`config.mk`:
```
export PLATFORM = asap7
export DESIGN_NAME = kuuga_bram_arbiter
export DESIGN_NICKNAME = d
export VERILOG_FILES = /design/src/rtl/kuuga_mem_pkg.sv /design/src/rtl/kuuga_rr_arb2.sv /design/src/rtl/kuuga_bram_arbiter.sv
export SDC_FILE = /design/constraint.sdc
export NUM_CORES = 1
export LEC_CHECK = 0
export BUFFER_PORTS_ARGS = -buffer_cell BUFx2_ASAP7_75t_R
export CELL_PAD_IN_SITES_DETAIL_PLACEMENT = 1
export CELL_PAD_IN_SITES_GLOBAL_PLACEMENT = 1
export CORE_MARGIN = 3
export CORE_UTILIZATION = 24
export CORNER = BC
export CTS_CLUSTER_DIAMETER = 40
export DETAILED_ROUTE_END_ITERATION = 10
export PLACE_DENSITY_LB_ADDON = 0.1
export SLEW_MARGIN = 15
export SYNTH_ARGS = -nofsm -noshare
export SYNTH_HDL_FRONTEND = slang
export SYNTH_SLANG_ARGS = --single-unit
```
`constraint.sdc`:
```
# times in ps, capacitances in fF
create_clock -name clk -period 250 [get_ports clk]
set_input_delay 37.5 -clock clk [delete_from_list [all_inputs] [get_ports clk]]
set_output_delay 37.5 -clock clk [all_outputs]
set_load 1 [all_outputs]
```
`src/rtl/kuuga_mem_pkg.sv`:
```
// kuuga_mem_pkg
// Shared widths and types for the kuuga two-requester BRAM arbiter.
// Holds the default address/data/byte-enable widths, the BRAM read
// latency, and the {valid, owner} record carried down the response
// pipeline so that responses can be routed back to the right requester.

package kuuga_mem_pkg;

    localparam int ADDR_WIDTH   = 16;
    localparam int DATA_WIDTH   = 32;
    localparam int BE_WIDTH     = DATA_WIDTH / 8;
    localparam int READ_LATENCY = 2;

    // Saturation ceiling for the contention counter
    localparam logic [15:0] CONFLICT_MAX = 16'hFFFF;

    // One response-pipeline stage: a transfer is in flight and which
    // requester it belongs to.
    typedef struct packed {
        logic valid;
        logic owner;
    } resp_stage_t;

endpackage

```
`src/rtl/kuuga_rr_arb2.sv`:
```
// kuuga_rr_arb2
// Two-way round-robin grant logic for the kuuga BRAM arbiter.
// Ports:
//   clk    - clock
//   reset  - asynchronous active-high reset
//   req    - per-requester request, bit n belongs to requester n
//   gnt    - combinational one-hot (or zero) grant
//   winner - index of the granted requester (0 when nothing is granted)
// A lone requester is granted immediately; on a tie the requester that
// was not granted last wins. last_grant resets to 1 so requester 0 wins
// the first tie after reset.

module kuuga_rr_arb2
    import kuuga_mem_pkg::*;
(
    input  logic       clk,
    input  logic       reset,
    input  logic [1:0] req,
    output logic [1:0] gnt,
    output logic       winner
);

    logic last_grant_q;
    logic last_grant_d;

    // Grant selection. Grants are forced low while reset is held so that
    // nothing reaches the BRAM during reset.
    always_comb begin
        gnt = 2'b00;
        if (!reset) begin
            case (req)
                2'b01:   gnt = 2'b01;
                2'b10:   gnt = 2'b10;
                2'b11:   gnt = last_grant_q ? 2'b01 : 2'b10;
                default: gnt = 2'b00;
            endcase
        end
    end

    assign winner = gnt[1];

    // Remember who was granted; idle cycles leave the history untouched.
    always_comb begin
        last_grant_d = last_grant_q;
        if (gnt != 2'b00) begin
            last_grant_d = gnt[1];
        end
    end

    always_ff @(posedge clk or posedge reset) begin
        if (reset) begin
            last_grant_q <= 1'b1;
        end else begin
            last_grant_q <= last_grant_d;
        end
    end

endmodule

```
`src/rtl/kuuga_bram_arbiter.sv`:
```
// kuuga_bram_arbiter
// Shares one BRAM port between two requesters with round-robin
// arbitration and routes each response back to its owner.
// Ports:
//   clk, reset      - single clock (also the BRAM clock), async active-high reset
//   req/gnt         - per-requester request and combinational grant
//   addr/we/be/wdata- per-requester transfer fields, slice n for requester n
//   rvalid/rdata    - per-requester response valid, shared response data
//   bram_*          - BRAM port A (byte address; word shift done outside)
//   conflict_count  - saturating count of cycles with both requests high
// The response pipeline is READ_LATENCY stages deep so rvalid lines up
// with the BRAM output register; only a latency of 2 is supported.

module kuuga_bram_arbiter
    import kuuga_mem_pkg::*;
#(
    parameter int ADDR_WIDTH   = kuuga_mem_pkg::ADDR_WIDTH,
    parameter int DATA_WIDTH   = kuuga_mem_pkg::DATA_WIDTH,
    parameter int READ_LATENCY = kuuga_mem_pkg::READ_LATENCY
) (
    input  logic                          clk,
    input  logic                          reset,
    input  logic [1:0]                    req,
    output logic [1:0]                    gnt,
    input  logic [2*ADDR_WIDTH-1:0]       addr,
    input  logic [1:0]                    we,
    input  logic [2*(DATA_WIDTH/8)-1:0]   be,
    input  logic [2*DATA_WIDTH-1:0]       wdata,
    output logic [1:0]                    rvalid,
    output logic [DATA_WIDTH-1:0]         rdata,
    output logic                          bram_en,
    output logic [ADDR_WIDTH-1:0]         bram_addr,
    output logic [(DATA_WIDTH/8)-1:0]     bram_we,
    output logic [DATA_WIDTH-1:0]         bram_wrdata,
    input  logic [DATA_WIDTH-1:0]         bram_rddata,
    output logic [15:0]                   conflict_count
);

    localparam int BE_W = DATA_WIDTH / 8;

    logic        winner;
    resp_stage_t stage_q [READ_LATENCY];
    resp_stage_t stage_d [READ_LATENCY];
    logic [15:0] conflict_count_q;
    logic [15:0] conflict_count_d;

    kuuga_rr_arb2 u_arb (
        .clk    (clk),
        .reset  (reset),
        .req    (req),
        .gnt    (gnt),
        .winner (winner)
    );

    // BRAM port mux. With no grant the winner index is 0, so the address
    // and write data simply follow requester 0.
    always_comb begin
        bram_en     = (gnt != 2'b00);
        bram_addr   = addr[winner*ADDR_WIDTH +: ADDR_WIDTH];
        bram_wrdata = wdata[winner*DATA_WIDTH +: DATA_WIDTH];
        bram_we     = '0;
        if (bram_en && we[winner]) begin
            bram_we = be[winner*BE_W +: BE_W];
        end
    end

    // Response pipeline: stage 0 captures the grant, later stages shift.
    // Writes travel too so every grant gets exactly one rvalid.
    always_comb begin
        stage_d[0].valid = (gnt != 2'b00);
        stage_d[0].owner = winner;
        for (int i = 1; i < READ_LATENCY; i++) begin
            stage_d[i] = stage_q[i-1];
        end
    end

    always_ff @(posedge clk or posedge reset) begin
        if (reset) begin
            for (int i = 0; i < READ_LATENCY; i++) begin
                stage_q[i] <= '0;
            end
        end else begin
            for (int i = 0; i < READ_LATENCY; i++) begin
                stage_q[i] <= stage_d[i];
            end
        end
    end

    // Route the last stage back to its owner; data is a straight
    // passthrough qualified by rvalid.
    always_comb begin
        rvalid = 2'b00;
        if (stage_q[READ_LATENCY-1].valid) begin
            rvalid[stage_q[READ_LATENCY-1].owner] = 1'b1;
        end
    end

    assign rdata = bram_rddata;

    // Contention counter, saturating rather than wrapping.
    always_comb begin
        conflict_count_d = conflict_count_q;
        if ((req == 2'b11) && (conflict_count_q != CONFLICT_MAX)) begin
            conflict_count_d = conflict_count_q + 16'd1;
        end
    end

    always_ff @(posedge clk or posedge reset) begin
        if (reset) begin
            conflict_count_q <= '0;
        end else begin
            conflict_count_q <= conflict_count_d;
        end
    end

    assign conflict_count = conflict_count_q;

endmodule
```
* After elaboration in Yosys (flattened, before gate mapping)
Cells that the tools add are included.
** Cells by class
- Add/sub/neg operators :: 1
- $lt $le $gt $ge :: 3
- Eq/ne operators :: 4
- Shift operators :: 3
- Muxes and demuxes :: 9
- Reduce and logical (&&, ||, !) cells :: 4
** Operators by type and width (count)
- 64-bit by 7-bit indexed part select with 32-bit output :: 1
- 32-bit by 6-bit indexed part select with 16-bit output :: 1
- 16-bit by 1-bit adder with 16-bit output (second input constant) :: 1
- 16-bit inequality test (second input constant) :: 1
- 8-bit by 4-bit indexed part select with 4-bit output :: 1
- 2-bit 2-to-1 mux :: 3
- 2-bit case mux with 3 select lines :: 1
- 2-bit == test (second input constant) :: 2
- 1-bit by 2-bit less-than comparator with 1-bit output (second input constant) :: 2
- 4-bit 2-to-1 mux :: 1
- 1-bit logical AND :: 3
- 1-bit 2-to-1 mux :: 3
- 2-bit by 1-bit == test with 1-bit output (second input constant) :: 1
- 2-bit nonzero test :: 1
- 1-bit demux with 1-bit select :: 1
- 1-bit greater-or-equal comparator (second input constant) :: 1
** Word-level totals
- Bits in registers :: 21
- Input bits :: 142
- Output and inout bits :: 105
- Word-level logic and storage cells :: 30

* Longest topological paths before layout
- Word-level depth :: 7
- Mapped depth :: 7

* Modules after synthesis
Synthesis repeated with hierarchy kept, for this count alone.
** Second synthesis, totals
- Cell total of the unflattened synthesis :: 262
- Area total of the unflattened synthesis :: 28.621 µm²
** By module, submodules not included
- kuuga_bram_arbiter :: times used 1, cells an instance 251, area an instance 27.469 µm², seq. area each 7.582 µm²
- kuuga_rr_arb2 :: times used 1, cells an instance 11, area an instance 1.152 µm², seq. area each 0.379 µm²

* Least setup slack after synthesis
Ideal clock, no wire load.
- Kind :: register to output
- Start point :: register u_arb.last_grant_q
- End point :: output bram_addr[10]
- Arrival :: 158.0 ps
- Required time :: 212.5 ps
- Path slack :: 54.5 ps
- Cell stages (with the launch flop) :: 8
- Path buffers :: 2
- Path through :: DFFASRHQNx1 > INVx1 > AO211x2 > BUFx4f > INVx2 > BUFx3 > AND2x2 > AO21x1
** Between the ends
- Longest elaborated chain between the ends :: 4
** RTL lines
- start: declaration :: line kuuga_rr_arb2.sv:23 : logic last_grant_q;
- start signal: assignment :: line kuuga_rr_arb2.sv:54 : last_grant_q <= last_grant_d;
- 2-bit 2-to-1 mux :: line kuuga_rr_arb2.sv:34 : 2'b11: gnt = last_grant_q ? 2'b01 : 2'b10;
- 2-bit case mux with 3 select lines :: line kuuga_rr_arb2.sv:31 : case (req)
- 2-bit 2-to-1 mux :: line kuuga_rr_arb2.sv:30 : if (!reset) begin
- 32-bit by 6-bit indexed part select with 16-bit output :: line kuuga_bram_arbiter.sv:59 : bram_addr = addr[winner*ADDR_WIDTH +: ADDR_WIDTH];
- end: declaration :: line kuuga_bram_arbiter.sv:32 : output logic [ADDR_WIDTH-1:0] bram_addr,
No other way between the ends.

* Final worst setup path
- Start point :: register u_arb.last_grant_q
- End point :: output bram_addr[12]
The elaborated chain is that of the path after synthesis.

==> impl_metrics.env <==
export IMPL_tritoncts_num_sinks=21
export IMPL_syn2layout_area_growth_pct=50.9
export IMPL_i_o_buffers=182
export IMPL_yosys_cell_count_top_type="AND2x2_ASAP7_75t_R"
export IMPL_holdBufCountCts=0
export IMPL_skew_pair_late_insertion_delay_ps=40
export IMPL_r2r_setup_slack_ps=49
export IMPL_fin_nets=568
export IMPL_ctsHtreeMaxLevel=1
export IMPL_hold_worst_slack_ps=23.8
export IMPL_clk_root_buffer_cell="BUFx4_ASAP7_75t_R"
export IMPL_final_layout_size_suffix_gt1_share_pct=61.6
export IMPL_tritoncts_num_buffers=3
export IMPL_async_flop_share_pct=100
export IMPL_cell_count_after_placement=497
export IMPL_synthCells=257
export IMPL_grtUsageTotal_pct=5.63
export IMPL_clkTransAtPathRegs_ps=18
export IMPL_drt_iter0_drc=41
export IMPL_layoutNonFillerInstCount=503
export IMPL_yosys_area_share_xor_xnor_pct=6.24
export IMPL_worst_endpoint_required_ps=213
export IMPL_footprint_of_the_multi_input_gates_sq_um=16.5
export IMPL_worst_r2r_cell_count=4
export IMPL_layout_cell_area_non_filler_sq_um=43.7
export IMPL_synthTopCellsByArea="DFFASRHQNx1_ASAP7_75t_R, AND2x2_ASAP7_75t_R, AO21x1_ASAP7_75t_R"
export IMPL_initial_standard_cell_utilization_of_the_core_pct=25.2
export IMPL_avgViaCountPerCell=5.86
export IMPL_synthesis_yosys_warnings=1
export IMPL_drcViolationCount=0
export IMPL_maxCapViolCount=0
export IMPL_finalSetupViolCount=0
export IMPL_power_leakage_nw=25.0
export IMPL_route_vias_total=2949
export IMPL_final_hold_violation_count=0
export IMPL_worst_r2r_startpoint="conflict_count[4]"
export IMPL_start_kind="flip-flop"
export IMPL_post_cts_setup_buffer_count=0
export IMPL_die_w_um=17.0
export IMPL_post_synth_fa_ha_maj_area_fraction_pct=0
export IMPL_drt_pass1_iter_count=4
export IMPL_fillerInstances=805
export IMPL_post_synth_cell_area_avg_sq_um=0.113
export IMPL_tritoncts="built"
export IMPL_antennaDiodeCount=0
export IMPL_ioPinCount=247
export IMPL_rsz0062_at_grt="yes"
export IMPL_peak_ir_drop_on_the_vdd_network_uv=3840
export IMPL_synth_yosys_seq_area_share_pct=27.5
export IMPL_p_total_mw=0.550
export IMPL_fp_coreArea_sq_um=115
export IMPL_crit_path_end_kind="output pin"
export IMPL_synthSimpleGateAreaFrac_pct=29.4
export IMPL_grt_pass1_wl_um=1940
export IMPL_final_min_period_over_clock_period_pct=97.1
export IMPL_wl_per_cell_um=2.88
export IMPL_gp_congestion=0.553
export IMPL_worstMarginPinSlew_ps=54.7
export IMPL_crit_path_max_fanout=16
export IMPL_detail_route_antenna_nets=0
export IMPL_maxClockFrequency_mhz=4120
export IMPL_timing_slew_headroom_pct=82.9
export IMPL_clock_path_buffers=2
export IMPL_netlist_area_sq_um=29.0
export IMPL_post_synth_num_cell_types=29
export IMPL_synth_comb_area_leader="simple AND/OR/NAND/NOR gates"
export IMPL_fp_row_count=39
export IMPL_synth_top_cell_by_area="DFFASRHQNx1_ASAP7_75t_R"
export IMPL_run_status="completed"
export IMPL_yosys_area_top_type_share_pct=27.5
export IMPL_fin_util_pct=38.0
export IMPL_min_delay_path_class="input port to asynchronous set/reset pin"
export IMPL_r2r_end="conflict_count[7]"
export IMPL_postRouteWirelength_um=1450
export IMPL_worstSetupPathType="flip-flop to output pin"
export IMPL_die_footprint_sq_um=288
export IMPL_critPathArrivalTime_ps=205
export IMPL_finalWorstPathRequiredPeriod_ps=243
export IMPL_worstSetupStartpoint="u_arb.last_grant_q"
export IMPL_synth_ff_latch_count=21
export IMPL_finalMaxSlewViolations=0
export IMPL_fp_dieH_um=17.0
export IMPL_maximum_number_of_pins_on_one_net_before_global_route_repair=54
export IMPL_globalRoute_totalOverflow=0
export IMPL_power_density_nw_per_um2=12600
export IMPL_skew_ps=2.77
export IMPL_grt_pass1_vias=3009
export IMPL_placed_cell_area_sq_um=42.5
export IMPL_synth_commonest_cells="AND2x2_ASAP7_75t_R, AO21x1_ASAP7_75t_R, BUFx2_ASAP7_75t_R"
export IMPL_synth_top_flop_cell="DFFASRHQNx1_ASAP7_75t_R"
export IMPL_synth_compound_gate_area_share_pct=21.1
export IMPL_dp_final_hpwl_um=1290
export IMPL_regArea_sq_um=7.96
cell usage in the layout, fill, tap and decap left out, types with 2 or more instances in the layout:
| master | instances |
|---|---|
| NOR2x1_ASAP7_75t_R | 5 |
| OR3x1_ASAP7_75t_R | 7 |
| AOI221x1_ASAP7_75t_R | 4 |
| OR4x1_ASAP7_75t_R | 8 |
| BUFx6f_ASAP7_75t_R | 3 |
| TIEHIx1_ASAP7_75t_R | 21 |
| AND2x2_ASAP7_75t_R | 51 |
| BUFx2_ASAP7_75t_R | 179 |
| AO21x1_ASAP7_75t_R | 50 |
| AND4x1_ASAP7_75t_R | 2 |
| INVx2_ASAP7_75t_R | 2 |
| OR5x1_ASAP7_75t_R | 2 |
| DFFASRHQNx1_ASAP7_75t_R | 21 |
| BUFx3_ASAP7_75t_R | 4 |
| AOI21x1_ASAP7_75t_R | 2 |
| OAI21x1_ASAP7_75t_R | 2 |
| NAND2x1_ASAP7_75t_R | 10 |
| BUFx4_ASAP7_75t_R | 3 |
| OR4x2_ASAP7_75t_R | 2 |
| NAND2x2_ASAP7_75t_R | 2 |
| XNOR2x1_ASAP7_75t_R | 3 |
| XNOR2x2_ASAP7_75t_R | 8 |
| INVx1_ASAP7_75t_R | 24 |
power breakdown:
part	total, mW	internal (mW)	leakage (nW)	switching (mW)
combinational	0.269	0.158	22.0	0.111
sequential	0.185	0.149	2.48	0.0362
clock	0.0960	0.0558	0.457	0.0402
total	0.550	0.363	25.0	0.187
cells by family (layout without fill, tap and decap cells):
kind of cell    count (synthesis)  in the layout
flops                          21             21
simple gates                   93             93
other cells                     1             21
xor+xnor                       11             11
buf+inv                        70            218
compound gates                 61             61
layout make-up:
| class | instances | area share (%) |
|---|---|---|
| well taps | 78 | 5.21 |
| flip-flops and latches | 21 | 18.2 |
| repair buffers | 188 | 32.7 |
| inverters | 26 | 2.67 |
| multi-input cells | 165 | 37.8 |
| clock buffers | 4 | 1.23 |
| tie cells | 21 | 2.10 |
sequential cells by signal, indices dropped and copies added, names as in the netlist:
| signal | flops |
|---|---|
| stage_d | 2 |
| u_arb.last_grant_q | 1 |
| stage_q | 2 |
| conflict_count | 16 |
timing repair:
action,in CTS,in global routing
resized for setup,6,10
pin swaps,1,6
cloned,0,2
setup endpoints to repair,21,51
worst max path at each step:
stage                                to  slack (ps)  depth (start not counted)
after global placement       bram_we[2]          27                          7
final                     bram_addr[12]           7                          7
after detailed placement     bram_we[1]          28                          7
after floorplan           bram_addr[10]          54                          7
after CTS                    bram_we[1]         0.3                          7
after global routing         bram_we[1]          -4                          6
critical path: stages, from the launching register on:
cell	delay, ps
DFFASRHQNx1_ASAP7_75t_R	48
INVx2_ASAP7_75t_R	11
AO211x2_ASAP7_75t_R	24
INVx2_ASAP7_75t_R	14
BUFx6f_ASAP7_75t_R	21
AND2x2_ASAP7_75t_R	16
AO21x1_ASAP7_75t_R	15
BUFx2_ASAP7_75t_R	15
layer usage:
| metal | up-vias | global-route usage [%] | wire length [um] | share of wire, % |
|---|---|---|---|---|
| M5 | 8 | 7.99 | 362 | 25 |
| M7 | - | 0 | 0 | 0 |
| M3 | 261 | 7.46 | 422 | 29 |
| M2 | 1385 | 7.42 | 374 | 26 |
| M1 | 1121 | - | - | - |
| M6 | 0 | 0.0630 | 1 | 0.069 |
| M4 | 174 | 6.29 | 288 | 20 |
per-stage QoR:
step	setup slack (ps)	setup TNS (ps)
floorplan	54.5	0
global placement	27.2	0
detailed placement	27.8	0
CTS	0.296	0
global route	-3.83	-27.9
finish	7.29	0
(Power assumes the default switching activity.)
